File: src/rtl/wiegand_tx_ctrl_if.sv
// Register-file side of the Wiegand transmitter: request pulses in, status and line drive out.
// start/abort/int_ack are single-cycle pulses sampled on clk; there is no back-pressure, start is taken only when idle.
interface wiegand_tx_ctrl_if #(
    parameter int FRAME_BITS = 26
);
    logic                  start;
    logic                  abort;
    logic [FRAME_BITS-1:0] frame_data;
    logic [2:0]            chan_en;
    logic                  int_ack;
    logic                  busy;
    logic                  done_n;
    logic [4:0]            bit_idx;
    logic [1:0]            wil_out0;
    logic [1:0]            wil_out1;
    logic [1:0]            wil_out2;
    logic [1:0]            fsm_state;

    modport master (
        output start, abort, frame_data, chan_en, int_ack,
        input  busy, done_n, bit_idx, wil_out0, wil_out1, wil_out2, fsm_state
    );

    modport slave (
        input  start, abort, frame_data, chan_en, int_ack,
        output busy, done_n, bit_idx, wil_out0, wil_out1, wil_out2, fsm_state
    );
endinterface

File: src/rtl/wiegand_tx_ctrl.sv
// Serializes a latched Wiegand frame MSB-first onto up to three D0/D1 line pairs,
// then holds an idle gap before raising the active-low completion interrupt.
module wiegand_tx_ctrl #(
    parameter int FRAME_BITS = 26,
    parameter int PULSE_CYC  = 100,
    parameter int PERIOD_CYC = 2000,
    parameter int GAP_CYC    = 10000
) (
    input logic               clk,
    input logic               nReset,
    wiegand_tx_ctrl_if.slave  bus
);
    typedef enum logic [1:0] {IDLE = 2'd0, PULSE = 2'd1, SPACE = 2'd2, GAP = 2'd3} state_t;

    localparam logic [15:0] PULSE_LD = 16'(PULSE_CYC - 1);
    localparam logic [15:0] SPACE_LD = 16'(PERIOD_CYC - PULSE_CYC - 1);
    localparam logic [15:0] GAP_LD   = 16'(GAP_CYC - 1);
    localparam logic [4:0]  IDX_TOP  = 5'(FRAME_BITS - 1);

    state_t                state, state_nx;
    logic [15:0]           cnt, cnt_nx;
    logic [FRAME_BITS-1:0] shreg, shreg_nx;
    logic [2:0]            mask, mask_nx;
    logic [4:0]            idx, idx_nx;
    logic                  busy_r, busy_nx;
    logic                  done_r, done_nx;
    logic [1:0]            line_nx;
    logic [1:0]            out0_r, out1_r, out2_r;
    logic [1:0]            out0_nx, out1_nx, out2_nx;

    // A one bit pulls D1 low, a zero pulls D0 low; never both.
    function automatic logic [1:0] enc(input logic b);
        return b ? 2'b01 : 2'b10;
    endfunction

    always_comb begin
        state_nx = state;
        cnt_nx   = cnt;
        shreg_nx = shreg;
        mask_nx  = mask;
        idx_nx   = idx;
        busy_nx  = busy_r;
        done_nx  = done_r | bus.int_ack;
        line_nx  = 2'b11;

        case (state)
            IDLE: begin
                if (bus.start && !bus.abort && bus.chan_en != 3'b000) begin
                    state_nx = PULSE;
                    cnt_nx   = PULSE_LD;
                    shreg_nx = bus.frame_data;
                    mask_nx  = bus.chan_en;
                    idx_nx   = IDX_TOP;
                    busy_nx  = 1'b1;
                    done_nx  = 1'b1;
                    line_nx  = enc(bus.frame_data[FRAME_BITS-1]);
                end
            end
            PULSE: begin
                if (cnt == 16'd0) begin
                    state_nx = SPACE;
                    cnt_nx   = SPACE_LD;
                end else begin
                    cnt_nx  = cnt - 16'd1;
                    line_nx = enc(shreg[FRAME_BITS-1]);
                end
            end
            SPACE: begin
                if (cnt != 16'd0) begin
                    cnt_nx = cnt - 16'd1;
                end else if (idx != 5'd0) begin
                    state_nx = PULSE;
                    cnt_nx   = PULSE_LD;
                    idx_nx   = idx - 5'd1;
                    shreg_nx = {shreg[FRAME_BITS-2:0], 1'b0};
                    line_nx  = enc(shreg[FRAME_BITS-2]);
                end else begin
                    state_nx = GAP;
                    cnt_nx   = GAP_LD;
                end
            end
            GAP: begin
                if (cnt == 16'd0) begin
                    state_nx = IDLE;
                    cnt_nx   = 16'd0;
                    busy_nx  = 1'b0;
                    done_nx  = 1'b0;
                    idx_nx   = 5'd0;
                end else begin
                    cnt_nx = cnt - 16'd1;
                end
            end
            default: state_nx = IDLE;
        endcase

        // Abort drops the frame without signalling completion, even on the last gap cycle.
        if (state != IDLE && bus.abort) begin
            state_nx = IDLE;
            cnt_nx   = 16'd0;
            busy_nx  = 1'b0;
            idx_nx   = 5'd0;
            done_nx  = done_r | bus.int_ack;
            line_nx  = 2'b11;
        end

        out0_nx = mask_nx[0] ? line_nx : 2'b11;
        out1_nx = mask_nx[1] ? line_nx : 2'b11;
        out2_nx = mask_nx[2] ? line_nx : 2'b11;
    end

    always_ff @(posedge clk or negedge nReset) begin
        if (!nReset) begin
            state  <= IDLE;
            cnt    <= 16'd0;
            shreg  <= '0;
            mask   <= 3'b000;
            idx    <= 5'd0;
            busy_r <= 1'b0;
            done_r <= 1'b1;
            out0_r <= 2'b11;
            out1_r <= 2'b11;
            out2_r <= 2'b11;
        end else begin
            state  <= state_nx;
            cnt    <= cnt_nx;
            shreg  <= shreg_nx;
            mask   <= mask_nx;
            idx    <= idx_nx;
            busy_r <= busy_nx;
            done_r <= done_nx;
            out0_r <= out0_nx;
            out1_r <= out1_nx;
            out2_r <= out2_nx;
        end
    end

    assign bus.busy      = busy_r;
    assign bus.done_n    = done_r;
    assign bus.bit_idx   = idx;
    assign bus.wil_out0  = out0_r;
    assign bus.wil_out1  = out1_r;
    assign bus.wil_out2  = out2_r;
    assign bus.fsm_state = state;
endmodule

File: src/flat_wrapper.sv
// flat-port wrapper written by rule: the top's interface ports become plain ports
module wiegand_tx_ctrl_flat 
#(
    parameter int FRAME_BITS = 26,
    parameter int PULSE_CYC  = 100,
    parameter int PERIOD_CYC = 2000,
    parameter int GAP_CYC    = 10000
)
  (clk, nReset, bus_start, bus_abort, bus_frame_data, bus_chan_en, bus_int_ack, bus_busy, bus_done_n, bus_bit_idx, bus_wil_out0, bus_wil_out1, bus_wil_out2, bus_fsm_state);
  wiegand_tx_ctrl_if #(.FRAME_BITS(FRAME_BITS)) bus_i ();
  input logic clk;
  input logic nReset;
  input wire logic [$bits(bus_i.start)-1:0] bus_start;
  input wire logic [$bits(bus_i.abort)-1:0] bus_abort;
  input wire logic [$bits(bus_i.frame_data)-1:0] bus_frame_data;
  input wire logic [$bits(bus_i.chan_en)-1:0] bus_chan_en;
  input wire logic [$bits(bus_i.int_ack)-1:0] bus_int_ack;
  output wire logic [$bits(bus_i.busy)-1:0] bus_busy;
  output wire logic [$bits(bus_i.done_n)-1:0] bus_done_n;
  output wire logic [$bits(bus_i.bit_idx)-1:0] bus_bit_idx;
  output wire logic [$bits(bus_i.wil_out0)-1:0] bus_wil_out0;
  output wire logic [$bits(bus_i.wil_out1)-1:0] bus_wil_out1;
  output wire logic [$bits(bus_i.wil_out2)-1:0] bus_wil_out2;
  output wire logic [$bits(bus_i.fsm_state)-1:0] bus_fsm_state;
  assign bus_i.start = bus_start;
  assign bus_i.abort = bus_abort;
  assign bus_i.frame_data = bus_frame_data;
  assign bus_i.chan_en = bus_chan_en;
  assign bus_i.int_ack = bus_int_ack;
  assign bus_busy = bus_i.busy;
  assign bus_done_n = bus_i.done_n;
  assign bus_bit_idx = bus_i.bit_idx;
  assign bus_wil_out0 = bus_i.wil_out0;
  assign bus_wil_out1 = bus_i.wil_out1;
  assign bus_wil_out2 = bus_i.wil_out2;
  assign bus_fsm_state = bus_i.fsm_state;
  wiegand_tx_ctrl #(.FRAME_BITS(FRAME_BITS), .PULSE_CYC(PULSE_CYC), .PERIOD_CYC(PERIOD_CYC), .GAP_CYC(GAP_CYC)) u_core (.clk(clk), .nReset(nReset), .bus(bus_i));
endmodule
File: config.mk
export PLATFORM = asap7
export DESIGN_NAME = wiegand_tx_ctrl_flat
export DESIGN_NICKNAME = d
export VERILOG_FILES = /design/src/rtl/wiegand_tx_ctrl_if.sv /design/src/rtl/wiegand_tx_ctrl.sv /design/src/flat_wrapper.sv
export SDC_FILE = /design/constraint.sdc
export NUM_CORES = 1
export LEC_CHECK = 0
export ABC_CLOCK_PERIOD_IN_PS = 830
export BUFFER_PORTS_ARGS = -buffer_cell BUFx2_ASAP7_75t_R
export CORE_ASPECT_RATIO = 0.7
export CORE_MARGIN = 1
export CORE_UTILIZATION = 40
export CORNER = TC
export CTS_CLUSTER_DIAMETER = 15
export DETAILED_ROUTE_END_ITERATION = 6
export PLACE_DENSITY_LB_ADDON = 0.12
export SYNTH_ARGS = -nofsm -noshare
export SYNTH_HDL_FRONTEND = slang
export SYNTH_SLANG_ARGS = --single-unit
export TNS_END_PERCENT = 100
File: constraint.sdc
# times in ps, capacitances in fF
create_clock -name clk -period 830 [get_ports clk]
set_clock_uncertainty 20 [all_clocks]
set_input_delay 83 -clock clk [delete_from_list [all_inputs] [get_ports clk]]
set_output_delay 83 -clock clk [all_outputs]
set_load 5 [all_outputs]
==> Yosys cells after proc, flatten, opt, wreduce, memory -nomap -nowiden <==
Cells that the tools add are included.
{ "totals": {"register_bits": 60} }
{ "classes": {"addsub": 2, "n_eq_ne": 11, "muxes": 46, "n_bitwise": 1, "n_reduce_logical": 17} }
{ "op_table": {"columns": ["cell", "n"], "rows": [
  ["two-way mux 16 bit", 5],
  ["two-way mux 26 bit", 3],
  ["one-hot mux 16 bit (4 select lines)", 1],
  ["one-hot mux 26 bit (2 select lines)", 1],
  ["two-way mux 2 bit", 17],
  ["two-way mux 5 bit", 5],
  ["logical NOT 16 bit", 1],
  ["nonzero test 16 bit", 1],
  ["subtractor 16 x 1 -> 16 bit (second input constant)", 1],
  ["one-hot mux 5 bit (3 select lines)", 1],
  ["two-way mux 14 bit", 1],
  ["!= test 3 x 1 -> 1 bit (second input constant)", 4],
  ["one-hot mux 2 bit (4 select lines)", 1],
  ["AND reduction 4 bit", 2],
  ["two-way mux 1 bit", 6],
  ["two-way mux 3 bit", 2],
  ["one-hot mux 2 bit (3 select lines)", 1],
  ["nonzero test 3 bit", 2],
  ["AND reduction 5 bit", 1],
  ["nonzero test 5 bit", 1],
  ["subtractor 5 x 1 -> 5 bit (second input constant)", 1],
  ["== test 2 bit (second input constant)", 2],
  ["!= test 2 x 1 -> 1 bit (second input constant)", 2],
  ["one-hot mux 1 bit (2 select lines)", 2],
  ["other kinds (10)", 13]
]} }

==> Longest topological paths before layout <==
Gate-level depths: netlist of the first run.
{ "depth": {"depth_word": 7, "mapped_depth": 8, "mapped_depth_nobuf": 5} }

==> Worst setup path after synthesis of the first run <==
Ideal clock, no wire load.
{ "synth_path": {"path_kind": "register to register", "start": "reg u_core.cnt[3]", "end": "reg u_core.shreg[16]", "setup_time_ps": 18.7, "arrival_time_ps": 277.6, "required_ps": 791.3, "path_slack_ps": 513.6, "stages_incl_launch_ff": 8, "n_path_buf": 2, "cell_sequence": "DFFASRHQNx1 AND5x2 NAND2x2 OR3x1 BUFx6f OAI21x1 BUFx6f AO21x2"} }
{ "synth_between": {"elab_chain_len": 3} }
{ "synth_lines": {"columns": ["element", "line", "source"], "rows": [
  ["start: declaration", "wiegand_tx_ctrl.sv:21", "logic [15:0] cnt, cnt_nx;"],
  ["start signal: assignment", "wiegand_tx_ctrl.sv:125", "cnt <= cnt_nx;"],
  ["nonzero test 16 bit", "wiegand_tx_ctrl.sv:69", "if (cnt != 16'd0) begin"],
  ["!= test 2 bit (no line)", null, null],
  ["AND reduction 4 bit (no line)", null, null],
  ["end signal: assignment", "wiegand_tx_ctrl.sv:126", "shreg <= shreg_nx;"],
  ["end: declaration", "wiegand_tx_ctrl.sv:22", "logic [FRAME_BITS-1:0] shreg, shreg_nx;"]
]} }
Every way passes these cells.
A chain may end at the register's enable or synchronous reset.

==> Worst setup path after layout of the first run <==
{ "layout_path": {"start": "reg u_core.state[1], in the netlist u_core.bus.fsm_state[1]", "end": "reg u_core.shreg[9]"} }
{ "layout_between": {"elab_chain_len": 3, "word_cells_on_any_way": 8} }
{ "layout_lines": {"columns": ["element", "line", "source"], "rows": [
  ["start: declaration", "wiegand_tx_ctrl.sv:20", "state_t state, state_nx;"],
  ["start signal: assignment", "wiegand_tx_ctrl.sv:124", "state <= state_nx;"],
  ["== test 2 bit / logical NOT 2 bit (equally long branches)", "wiegand_tx_ctrl.sv:46", "case (state)"],
  ["!= test 2 bit (no line) (tied with other cells)", null, null],
  ["AND reduction 4 bit (no line)", null, null]
]} }
Parallel ways exist; a longest one is shown, timed or not.

==> results of run 1 <==
[flip-flops by register name, summed over array words and instances (netlist names)]
signal	count
u_core.bus.bit_idx	5
u_core.bus.busy	1
u_core.bus.done_n	1
u_core.bus.fsm_state	2
u_core.bus.wil_out0	2
u_core.bus.wil_out1	2
u_core.bus.wil_out2	2
u_core.cnt	16
u_core.mask	3
u_core.shreg	26
[per-stage QoR]
stage	instance area, um^2	instances
final	63.1	573
after global routing	63.1	573
after global placement	61.0	557
after CTS	63.1	573
after detailed placement	61.0	557
after floorplan	57.6	462
[layout make-up]
cell class / instances / area, um^2 / share of cell area [%]
sequential: 60 / 22.7 / 36.0
tie: 60 / 2.62 / 4.16
multi-input combinational: 262 / 27.4 / 43.4
inverter: 51 / 2.25 / 3.56
clock inverter: 1 / 0.0729 / 0.115
timing repair buffer: 52 / 3.85 / 6.10
tap: 72 / 2.10 / 3.32
clock buffer: 15 / 2.08 / 3.30
[report_power, final]
group	internal, mW	switching (mW)	leakage, nW	total [mW]
Combinational	0.113	0.132	30.0	0.245
Clock	0.0479	0.0310	2.86	0.0789
Sequential	0.127	0.0232	10.1	0.151
Total	0.288	0.186	43.0	0.474
[critical path, delay by kind of cell (launching register included)]
family          cells  cell delay [ps]
compound gates      2              154
flops               1              121
buf+inv             2              197
simple gates        1               19
[kinds of logic after synthesis]
family,Yosys count,share of synthesized area [%]
AND/OR/NAND/NOR,114,19.7
flip-flops,60,41.3
buffers and inverters,80,8.77
other,1,0.0795
XOR/XNOR,7,2.04
AO/OA/AOI/OAI,141,28.1
[worst max path at each step]
| stage | startpoint | endpoint | slack, ps | depth (start not counted) |
|---|---|---|---|---|
| floorplan | u_core.cnt[3]$_DFFE_PN0P_ | u_core.shreg[16]$_DFFE_PN0P_ | 514 | 7 |
| global placement | u_core.bus.fsm_state[1]$_DFFE_PN0P_ | u_core.shreg[6]$_DFFE_PN0P_ | 297 | 5 |
| detailed placement | u_core.bus.fsm_state[1]$_DFFE_PN0P_ | u_core.shreg[9]$_DFFE_PN0P_ | 290 | 5 |
| CTS | u_core.bus.fsm_state[1]$_DFFE_PN0P_ | u_core.shreg[9]$_DFFE_PN0P_ | 289 | 5 |
| global route | u_core.bus.fsm_state[1]$_DFFE_PN0P_ | u_core.shreg[9]$_DFFE_PN0P_ | 255 | 5 |
| finish | u_core.bus.fsm_state[1]$_DFFE_PN0P_ | u_core.shreg[9]$_DFFE_PN0P_ | 284 | 5 |
[metal layers]
metal / GRT usage, % / wire length [um]
M2: 20.1 / 520
M6: 0 / 0
M4: 2.37 / 88
M3: 13.8 / 511
M5: 1.94 / 30
M7: 0 / 0
[placed cells by master, fill, tap and decap left out, drive strengths merged, types with 10 or more instances in the layout]
master / synthesis / layout
OA211: 26 / 26
DFFASRHQN: 60 / 60
OR3: 18 / 18
OA21: 11 / 11
TIEHI: 1 / 60
NAND2: 19 / 19
AND2: 15 / 15
AO21: 65 / 65
AND3: 36 / 36
BUF: 29 / 67
OAI21: 10 / 10
INV: 51 / 52
==> flow_metrics.py, run 1 <==
metrics = {
    "die": {
        "start_util_pct": 40.5,
        "core_area_um2": 136,
        "fp.dieArea_um2": 189,
        "die_w_um": 16.0,
        "floorplan.io_pins": 49,
        "floorplan.rows": 36,
        "fp.dieH_um": 11.8,
    },
    "cts": {
        "cts_max_level": 3,
        "post-cts-setup-buffer-count": 0,
        "numCtsBuffers": 9,
        "clk_path_buf_depth": 2,
        "clkSinkCount": 60,
        "cts_tree": "done",
        "hold_buf_count_cts": 0,
        "library_cell_used_as_clock_root_buffer": "BUFx4_ASAP7_75t_R",
        "clock_latency_ps": 62,
        "postCtsResizedCells": 0,
        "clock_pin_transition_on_the_worst_setup_and_hold_timing_paths_ps": 21,
    },
    "sta": {
        "setup_violations": 0,
        "rsz0062_at_grt": "false",
        "holdWs_ps": 17.3,
        "setup-tns-final_ps": 0,
        "max_slew_margin_pct": 28.8,
        "final-max-slew-violation-count": 0,
        "fin_ws_ps": 284,
        "timing.final.hold_violations": 0,
        "fmaxAchievable_ghz": 1.83,
        "worst-slew-pin-transition_ps": 228,
        "min_period_over_period_pct": 65.7,
        "final_period_minus_worst_setup_slack_ps": 546,
    },
    "synthesis": {
        "synthDominantCellAreaShare_pct": 41.3,
        "post_synth_instance_area_um2": 55.0,
        "synth_commonest_cells": "60 x DFFASRHQNx1_ASAP7_75t_R, 50 x INVx1_ASAP7_75t_R, 46 x AO21x1_ASAP7_75t_R",
        "synth_cells": 403,
        "synthDistinctLibCells": 38,
        "synth_warnings": 1,
        "yosys_register_bits": 60,
        "yosysSeqAreaShare_pct": 41.3,
        "synth_area_leader_cell": "DFFASRHQNx1_ASAP7_75t_R",
        "post_synth.cell_area_avg_um2": 0.137,
        "synth.most_common_cell": "DFFASRHQNx1_ASAP7_75t_R",
        "synth.top_cells.by_area": "DFFASRHQNx1_ASAP7_75t_R 41%, AO21x1_ASAP7_75t_R 7.3%, AND3x1_ASAP7_75t_R 5.7%",
        "async_reset_ff_share_pct": 100,
        "synth-main-ff-cell": "DFFASRHQNx1_ASAP7_75t_R",
    },
    "placement": {
        "place.detailed.hpwl_um": 766,
        "finalWeightedCongestion": 0.585,
        "place.port_buffers": 48,
        "preCtsSetupSlack_ps": 290,
    },
    "route": {
        "first_pass_iters": 4,
        "drt_first_iter_violations": 113,
        "total_wire_length_um": 1150,
        "post_drt_wl_per_cell_um": 2.01,
        "num_vias": 4137,
        "vias_per_cell": 7.22,
        "post_drt_antenna_nets": 0,
        "remaining_drc_errors": 0,
    },
    "cells_and_area": {
        "design.final.nets": 530,
        "drive_gt1_share_pct": 31.7,
        "antenna-diode-count": 0,
        "area_growth_pct": 14.7,
        "fillCellCount": 719,
        "utilization_pct": 46.5,
    },
    "worst_setup_path": {
        "worst_setup_path_end_kind": "flip-flop",
        "cp_data_arrival_time_ps": 570,
        "worst-path-max-fanout": 53,
        "worst_ep_required_time_ps": 854,
        "reg2reg_slack_ps": 284,
        "worst_r2r_endpoint": "u_core.shreg[9]$_DFFE_PN0P_",
        "worstRegToRegCells": 5,
        "critical_path_startpoint_category": "flip-flop",
        "rr_startpoint": "u_core.bus.fsm_state[1]$_DFFE_PN0P_",
        "worstPathCellList": "INVx1 > NAND2x1 > BUFx3 > OAI21x1 > AO21x2",
        "critical-path-slowest-cell": "INVx1_ASAP7_75t_R",
        "max_stage_delay_ps": 139,
        "setup.worst_path.class": "reg2reg",
    },
    "global_route": {
        "grt_pass1_vias": 3751,
        "grt_first_pass_wirelength_um": 1890,
        "maximum_number_of_pins_on_one_net_before_global_route_repair": 61,
        "global_route.overflow_total": 0,
        "track_usage_pct": 7.75,
    },
    "flow_run": {
        "cap_violations": 0,
    },
    "power_and_ir_drop": {
        "power_density_nw_per_um2": 7510,
        "ir_drop_uv": 1700,
        "power_leakage_nw": 43.0,
        "power_mw": 0.474,
    },
    "run_status": {
        "status": "finished clean",
    },
    "hold_path": {
        "min_path_type": "in2reg",
        "worstHoldEndpoint": "u_core.shreg[0]$_DFFE_PN0P_",
        "hold_depth": 3,
        "timing.hold.worst.start": "bus_frame_data[0]",
    },
}
Power figures use the tool's default switching activity.
==> run 2: changes to the inputs <==
--- a/config.mk
+++ b/config.mk
@@ -5,7 +5,7 @@
 export SDC_FILE = /design/constraint.sdc
 export NUM_CORES = 1
 export LEC_CHECK = 0
-export ABC_CLOCK_PERIOD_IN_PS = 830
+export ABC_CLOCK_PERIOD_IN_PS = 480
 export BUFFER_PORTS_ARGS = -buffer_cell BUFx2_ASAP7_75t_R
 export CORE_ASPECT_RATIO = 0.7
 export CORE_MARGIN = 1
==> constraint.sdc (replaced) <==
# times in ps, capacitances in fF
create_clock -name clk -period 480 [get_ports clk]
set_clock_uncertainty 20 [all_clocks]
set_input_delay 48 -clock clk [delete_from_list [all_inputs] [get_ports clk]]
set_output_delay 48 -clock clk [all_outputs]
set_load 5 [all_outputs]
==> run 2 against run 1 <==
  * Sequential share of layout area shrank 0.48 points
  * Final area up 1.3%
  * Highest routed layer unchanged
  * Hold slack got worse by 15 ps
  * Global-route usage grew 0.26 points
  * Wire length grew 4.8%
  * Combinational power rose by 73%
  * Sequential cell count unchanged
  * Largest cell class unchanged
  * Critical endpoint is now u_core.shreg[21]$_DFFE_PN0P_
  * Critical path depth is the same
  * Clock power grew 72%
==> flow_metrics.py, run 2 (synthesis gave the netlist of run 1 again) <==
metrics = {
    "run_status": {
        "status": "finished clean",
    },
    "cts": {
        "post-cts-setup-buffer-count": 0,
        "numCtsBuffers": 9,
        "postCtsResizedCells": 0,
        "clock_latency_ps": 62,
        "library_cell_used_as_clock_root_buffer": "BUFx4_ASAP7_75t_R",
        "clk_path_buf_depth": 2,
        "cts_max_level": 3,
        "hold_buf_count_cts": 7,
        "clkSinkCount": 60,
        "clock_pin_transition_on_the_worst_setup_and_hold_timing_paths_ps": 22,
        "cts_tree": "done",
    },
    "worst_setup_path": {
        "critical_path_startpoint_category": "flip-flop",
        "worst_ep_required_time_ps": 516,
        "cp_data_arrival_time_ps": 418,
        "setup.worst_path.class": "reg2reg",
        "critical-path-slowest-cell": "DFFASRHQNx1_ASAP7_75t_R",
        "worst-path-max-fanout": 34,
        "worstPathCellList": "NAND2x1 > OR4x1 > BUFx3 > OA211x2 > AO21x2",
        "worstRegToRegCells": 5,
        "worst_setup_path_end_kind": "flip-flop",
        "rr_startpoint": "u_core.bus.fsm_state[0]$_DFFE_PN0P_",
        "reg2reg_slack_ps": 98,
        "max_stage_delay_ps": 105,
        "worst_r2r_endpoint": "u_core.shreg[21]$_DFFE_PN0P_",
    },
    "cells_and_area": {
        "area_growth_pct": 16.3,
        "antenna-diode-count": 0,
        "max_flop_register": "u_core.shreg",
        "drive_gt1_share_pct": 33.2,
        "stdcell_area_um2": 64.0,
        "largest_register_ff_count": 26,
        "utilization_pct": 47.1,
        "design.final.nets": 541,
        "final_cells": 584,
        "most_frequent_cells_in_the_layout": "60 x DFFASRHQNx1_ASAP7_75t_R, 60 x TIEHIx1_ASAP7_75t_R, 55 x BUFx2_ASAP7_75t_R, 50 x INVx1_ASAP7_75t_R, 46 x AO21x1_ASAP7_75t_R",
    },
    "power_and_ir_drop": {
        "power_density_nw_per_um2": 12900,
        "power_leakage_nw": 44.3,
        "ir_drop_uv": 2710,
        "power_mw": 0.823,
    },
    "die": {
        "floorplan.rows": 36,
        "core_area_um2": 136,
        "fp.dieArea_um2": 189,
        "die_w_um": 16.0,
        "fp.dieH_um": 11.8,
        "floorplan.io_pins": 49,
        "start_util_pct": 40.5,
    },
    "sta": {
        "final_period_minus_worst_setup_slack_ps": 382,
        "setup-tns-final_ps": 0,
        "rsz0062_at_grt": "false",
        "max_slew_margin_pct": 40.1,
        "fmaxAchievable_ghz": 2.62,
        "min_period_over_period_pct": 79.6,
        "timing.final.hold_violations": 0,
        "setup_violations": 0,
        "worst-slew-pin-transition_ps": 192,
        "final-max-slew-violation-count": 0,
    },
    "route": {
        "vias_per_cell": 7.27,
        "post_drt_antenna_nets": 0,
        "drt_first_iter_violations": 97,
        "num_vias": 4244,
        "first_pass_iters": 4,
        "total_wire_length_um": 1210,
        "remaining_drc_errors": 0,
        "post_drt_wl_per_cell_um": 2.07,
    },
    "hold_path": {
        "min_path_type": "in2reg",
        "timing.hold.worst.start": "bus_int_ack",
        "worstHoldEndpoint": "u_core.bus.done_n$_DFF_PN1_",
        "hold_depth": 4,
    },
    "placement": {
        "dp.cells": 561,
        "placed_cell_area_um2": 61.3,
        "place.detailed.hpwl_um": 827,
        "place.port_buffers": 48,
        "finalWeightedCongestion": 0.585,
    },
    "global_route": {
        "global_route.peak_usage_layer": "M2",
        "use_m2_pct": 20.6,
        "track_usage_pct": 8.01,
        "maximum_number_of_pins_on_one_net_before_global_route_repair": 35,
        "gr-usage-m3_pct": 14.3,
        "grt_first_pass_wirelength_um": 1930,
        "grtUsagem4_pct": 2.43,
        "grt_pass1_vias": 3840,
        "global_route.overflow_total": 0,
    },
    "flow_run": {
        "cap_violations": 0,
    },
}
==> run 2: changes by cell type in the layout (fill, tap and decap cells not counted) <==
| cell | before | now |
|---|---|---|
| BUFx3_ASAP7_75t_R | 4 | 8 |
| INVx4_ASAP7_75t_R | 0 | 1 |
| BUFx2_ASAP7_75t_R | 48 | 55 |
| BUFx10_ASAP7_75t_R | 4 | 3 |
| INVx3_ASAP7_75t_R | 1 | 0 |
| BUFx8_ASAP7_75t_R | 2 | 3 |
==> run 2: cell type report <==
cell class | count | area (um^2)
Inverter | 51 | 2.25
Tap cell | 72 | 2.10
Clock buffer | 15 | 2.06
Tie cell | 60 | 2.62
Clock inverter | 1 | 0.0875
Multi-Input combinational cell | 262 | 27.4
Timing Repair Buffer | 63 | 4.71
Sequential cell | 60 | 22.7
Fill cell | 735 | 72.0
==> run 2: worst max-delay path by stage <==
stage                                        start                          endpoint  slack [ps]  depth (start not counted)
2_1_floorplan            u_core.cnt[3]$_DFFE_PN0P_      u_core.shreg[16]$_DFFE_PN0P_         164                          7
3_3_place_gp   u_core.bus.fsm_state[0]$_DFFE_PN0P_      u_core.shreg[19]$_DFFE_PN0P_         113                          5
3_5_place_dp   u_core.bus.fsm_state[0]$_DFFE_PN0P_      u_core.shreg[18]$_DFFE_PN0P_         107                          5
4_1_cts        u_core.bus.fsm_state[0]$_DFFE_PN0P_      u_core.shreg[17]$_DFFE_PN0P_         104                          5
5_1_grt        u_core.bus.fsm_state[0]$_DFFE_PN0P_  u_core.bus.wil_out1[0]$_DFF_PN1_          90                          6
6_report       u_core.bus.fsm_state[0]$_DFFE_PN0P_      u_core.shreg[21]$_DFFE_PN0P_          98                          5
==> run 2: metrics by stage <==
| step | setup WS [ps] | hold slack, ps |
|---|---|---|
| final | 97.7 | 2.69 |
| after global routing | 89.9 | 0.00529 |
| after CTS | 104 | 0.684 |
| after detailed placement | 107 | 37.5 |
| after global placement | 113 | 37.8 |
| after floorplan | 164 | 1.33 |
==> run 2: per-layer routing <==
layer	up-vias	wire length, um
M7	-	0
M6	0	0
M5	0	33
M4	35	102
M3	255	532
M2	2390	537
M1	1564	-
==> run 2: critical path: cells and delay by family (launching register included) <==
| kind | cells | cell delay (ps) |
|---|---|---|
| AOI/OAI and AO/OA | 2 | 83 |
| buffers and inverters | 1 | 55 |
| DFF | 1 | 105 |
| and+or+nand+nor | 2 | 106 |
==> run 2: where the power goes <==
group	internal [mW]	total (mW)	switching (mW)	leakage, nW
sequential	0.220	0.264	0.0438	10.1
combinational	0.198	0.423	0.226	31.3
clock	0.0812	0.136	0.0546	2.81
total	0.499	0.823	0.324	44.3
==> run 3: changes to the inputs <==
--- a/config.mk
+++ b/config.mk
@@ -5,7 +5,7 @@
 export SDC_FILE = /design/constraint.sdc
 export NUM_CORES = 1
 export LEC_CHECK = 0
-export ABC_CLOCK_PERIOD_IN_PS = 480
+export ABC_CLOCK_PERIOD_IN_PS = 340
 export BUFFER_PORTS_ARGS = -buffer_cell BUFx2_ASAP7_75t_R
 export CORE_ASPECT_RATIO = 0.7
 export CORE_MARGIN = 1
==> constraint.sdc (replaced) <==
# times in ps, capacitances in fF
create_clock -name clk -period 340 [get_ports clk]
set_clock_uncertainty 20 [all_clocks]
set_input_delay 34 -clock clk [delete_from_list [all_inputs] [get_ports clk]]
set_output_delay 34 -clock clk [all_outputs]
set_load 5 [all_outputs]
==> run 3 against run 2 <==
  * Setup slack got worse by 77 ps
  * First-iteration DRC count is 15% higher
  * Sequential share of layout area decreased by 2.2 points
  * Via count is 4.9% higher
  * Highest routed layer unchanged
  * Non-clock buffer count increased by 52
  * Combinational power rose by 55%
  * Wire length hardly changed
==> flow_metrics.py, run 3 (synthesis gave the netlist of run 1 again) <==
metrics = {
    "cells_and_area": {
        "design.final.nets": 593,
        "most_frequent_cells_in_the_layout": "88 x BUFx2_ASAP7_75t_R, 60 x DFFASRHQNx1_ASAP7_75t_R, 60 x TIEHIx1_ASAP7_75t_R, 49 x INVx1_ASAP7_75t_R, 46 x AO21x1_ASAP7_75t_R",
        "largest_register_ff_count": 26,
        "area_growth_pct": 23.8,
        "max_flop_register": "u_core.shreg",
        "drive_gt1_share_pct": 39.5,
        "antenna-diode-count": 0,
        "utilization_pct": 50.1,
        "mostFrequentLayoutCell": "BUFx2_ASAP7_75t_R",
        "fillCellCount": 760,
    },
    "power_and_ir_drop": {
        "ir_drop_uv": 3590,
        "comb_power_share_pct": 55.4,
        "switchingPower_mw": 0.472,
        "power_frac_seq_pct": 30.1,
        "clock_power_share_pct": 14.5,
        "power_leakage_nw": 49.8,
        "power_density_nw_per_um2": 17400,
        "power_report.internal_total_mw": 0.715,
        "netSwitchingFraction_pct": 39.8,
    },
    "placement": {
        "finalWeightedCongestion": 0.615,
        "place.port_buffers": 48,
        "place.detailed.hpwl_um": 851,
    },
    "flow_run": {
        "cap_violations": 0,
    },
    "sta": {
        "max_slew_margin_pct": 67.5,
        "setup_violations": 0,
        "setup-tns-final_ps": 0,
        "rsz0062_at_grt": "false",
        "final-max-slew-violation-count": 0,
        "timing.final.hold_violations": 0,
        "worst-slew-pin-transition_ps": 104,
        "final_period_minus_worst_setup_slack_ps": 319,
        "min_period_over_period_pct": 93.9,
        "fmaxAchievable_ghz": 3.13,
    },
    "run_status": {
        "status": "finished clean",
    },
    "global_route": {
        "maximum_number_of_pins_on_one_net_before_global_route_repair": 40,
        "global_route.overflow_total": 0,
        "grt_pass1_vias": 4028,
        "grt_first_pass_wirelength_um": 1950,
        "track_usage_pct": 8.02,
    },
    "die": {
        "floorplan.rows": 36,
        "die_w_um": 16.0,
        "fp.dieArea_um2": 189,
        "start_util_pct": 40.5,
        "core_area_um2": 136,
        "floorplan.io_pins": 49,
        "fp.dieH_um": 11.8,
    },
    "route": {
        "routed-wl-m3_um": 510,
        "num_vias": 4454,
        "top_layer_used": "M5",
        "vias_per_cell": 7.00,
        "total_wire_length_um": 1210,
        "drt_first_iter_violations": 112,
        "first_pass_iters": 3,
        "remaining_drc_errors": 0,
        "post_drt_antenna_nets": 0,
        "dr_wl_m4_um": 121,
        "post_drt_wl_per_cell_um": 1.89,
        "wire_length_on_m2_um": 538,
    },
    "cts": {
        "clkSinkCount": 60,
        "numCtsBuffers": 9,
        "cts_max_level": 3,
        "cts_tree": "done",
        "clk_path_buf_depth": 2,
        "clock_pin_transition_on_the_worst_setup_and_hold_timing_paths_ps": 22,
        "clock_latency_ps": 62,
        "library_cell_used_as_clock_root_buffer": "BUFx4_ASAP7_75t_R",
    },
    "worst_setup_path": {
        "worst_setup_path_end_kind": "primary output",
        "worst-path-max-fanout": 18,
        "setup.worst_path.class": "reg2out",
        "cp_data_arrival_time_ps": 265,
        "critical_path_startpoint_category": "flip-flop",
        "worst_ep_required_time_ps": 286,
    },
    "hold_path": {
        "min_path_type": "in2reg",
    },
}
## run 3: timing repair
action | 4_1_cts | 5_1_grt
setup buffers | 0 | 0
endpoints found under the setup margin | 1 | 1
hold endpoints to repair | 57 | 0
hold buffers | 40 | 0
gates resized for setup | 1 | 1
## run 3: layout make-up
class / instances / area (um^2) / share of cell area, %
tie cells: 60 / 2.62 / 3.85
repair buffers: 115 / 9.10 / 13.4
clock buffers: 12 / 1.53 / 2.25
clock inverters: 4 / 0.335 / 0.492
flip-flops and latches: 60 / 22.7 / 33.4
well taps: 72 / 2.10 / 3.08
multi-input cells: 262 / 27.4 / 40.3
inverters: 51 / 2.26 / 3.32
## run 3: worst max-delay path, stage by stage, from the launching register on
cell	delay, ps
DFFASRHQNx1_ASAP7_75t_R	70
BUFx3_ASAP7_75t_R	37
INVx2_ASAP7_75t_R	24
BUFx4f_ASAP7_75t_R	34
BUFx2_ASAP7_75t_R	34
## run 3: stage by stage
step,instance area (um^2),hold WS [ps],power [mW],setup WS (ps),std cells
after global placement,63.3,33.9,1.00,26.8,580
final,68.1,5.94,1.19,20.7,636
after global routing,68.1,3.27,1.23,9.15,636
after CTS,68.1,2.73,1.19,4.42,636
after detailed placement,63.3,33.9,1.01,27.6,580
after floorplan,57.6,-12.7,0.901,23.6,462
## run 3: path summary, 6_finish.rpt
check                                                    startpoint                                 to  slack [ps]  cells after the start
worst min register to register          u_core.bus.busy$_DFFE_PN0P_        u_core.bus.busy$_DFFE_PN0P_          36                      1
worst max-delay path            u_core.bus.fsm_state[1]$_DFFE_PN0P_                   bus_fsm_state[1]          21                      4
min in group asynchronous                                    nReset  u_core.bus.bit_idx[2]$_DFFE_PN0P_           9                      5
worst max register to register            u_core.cnt[2]$_DFFE_PN0P_        u_core.shreg[6]$_DFFE_PN0P_          24                      6
max in group asynchronous                                    nReset   u_core.bus.wil_out2[1]$_DFF_PN1_         214                      5
worst min-delay path                                    bus_int_ack        u_core.bus.done_n$_DFF_PN1_           6                      5
## run 3: routing by layer
layer  global-route usage (%)  vias to the layer above
M1                          -                     1668
M2                       21.0                     2474
M3                       13.7                      274
M4                       2.72                       38
M5                       2.30                        0
M6                          0                        0
M7                          0                        -
## run 3: power groups by stage
stage / clock (mW) / combinational (mW) / sequential (mW)
finish: 0.172 / 0.657 / 0.357
global route: 0.181 / 0.686 / 0.363
CTS: 0.176 / 0.654 / 0.358
detailed placement: 0 / 0.645 / 0.364
global placement: 0 / 0.642 / 0.363
floorplan: 0 / 0.539 / 0.362
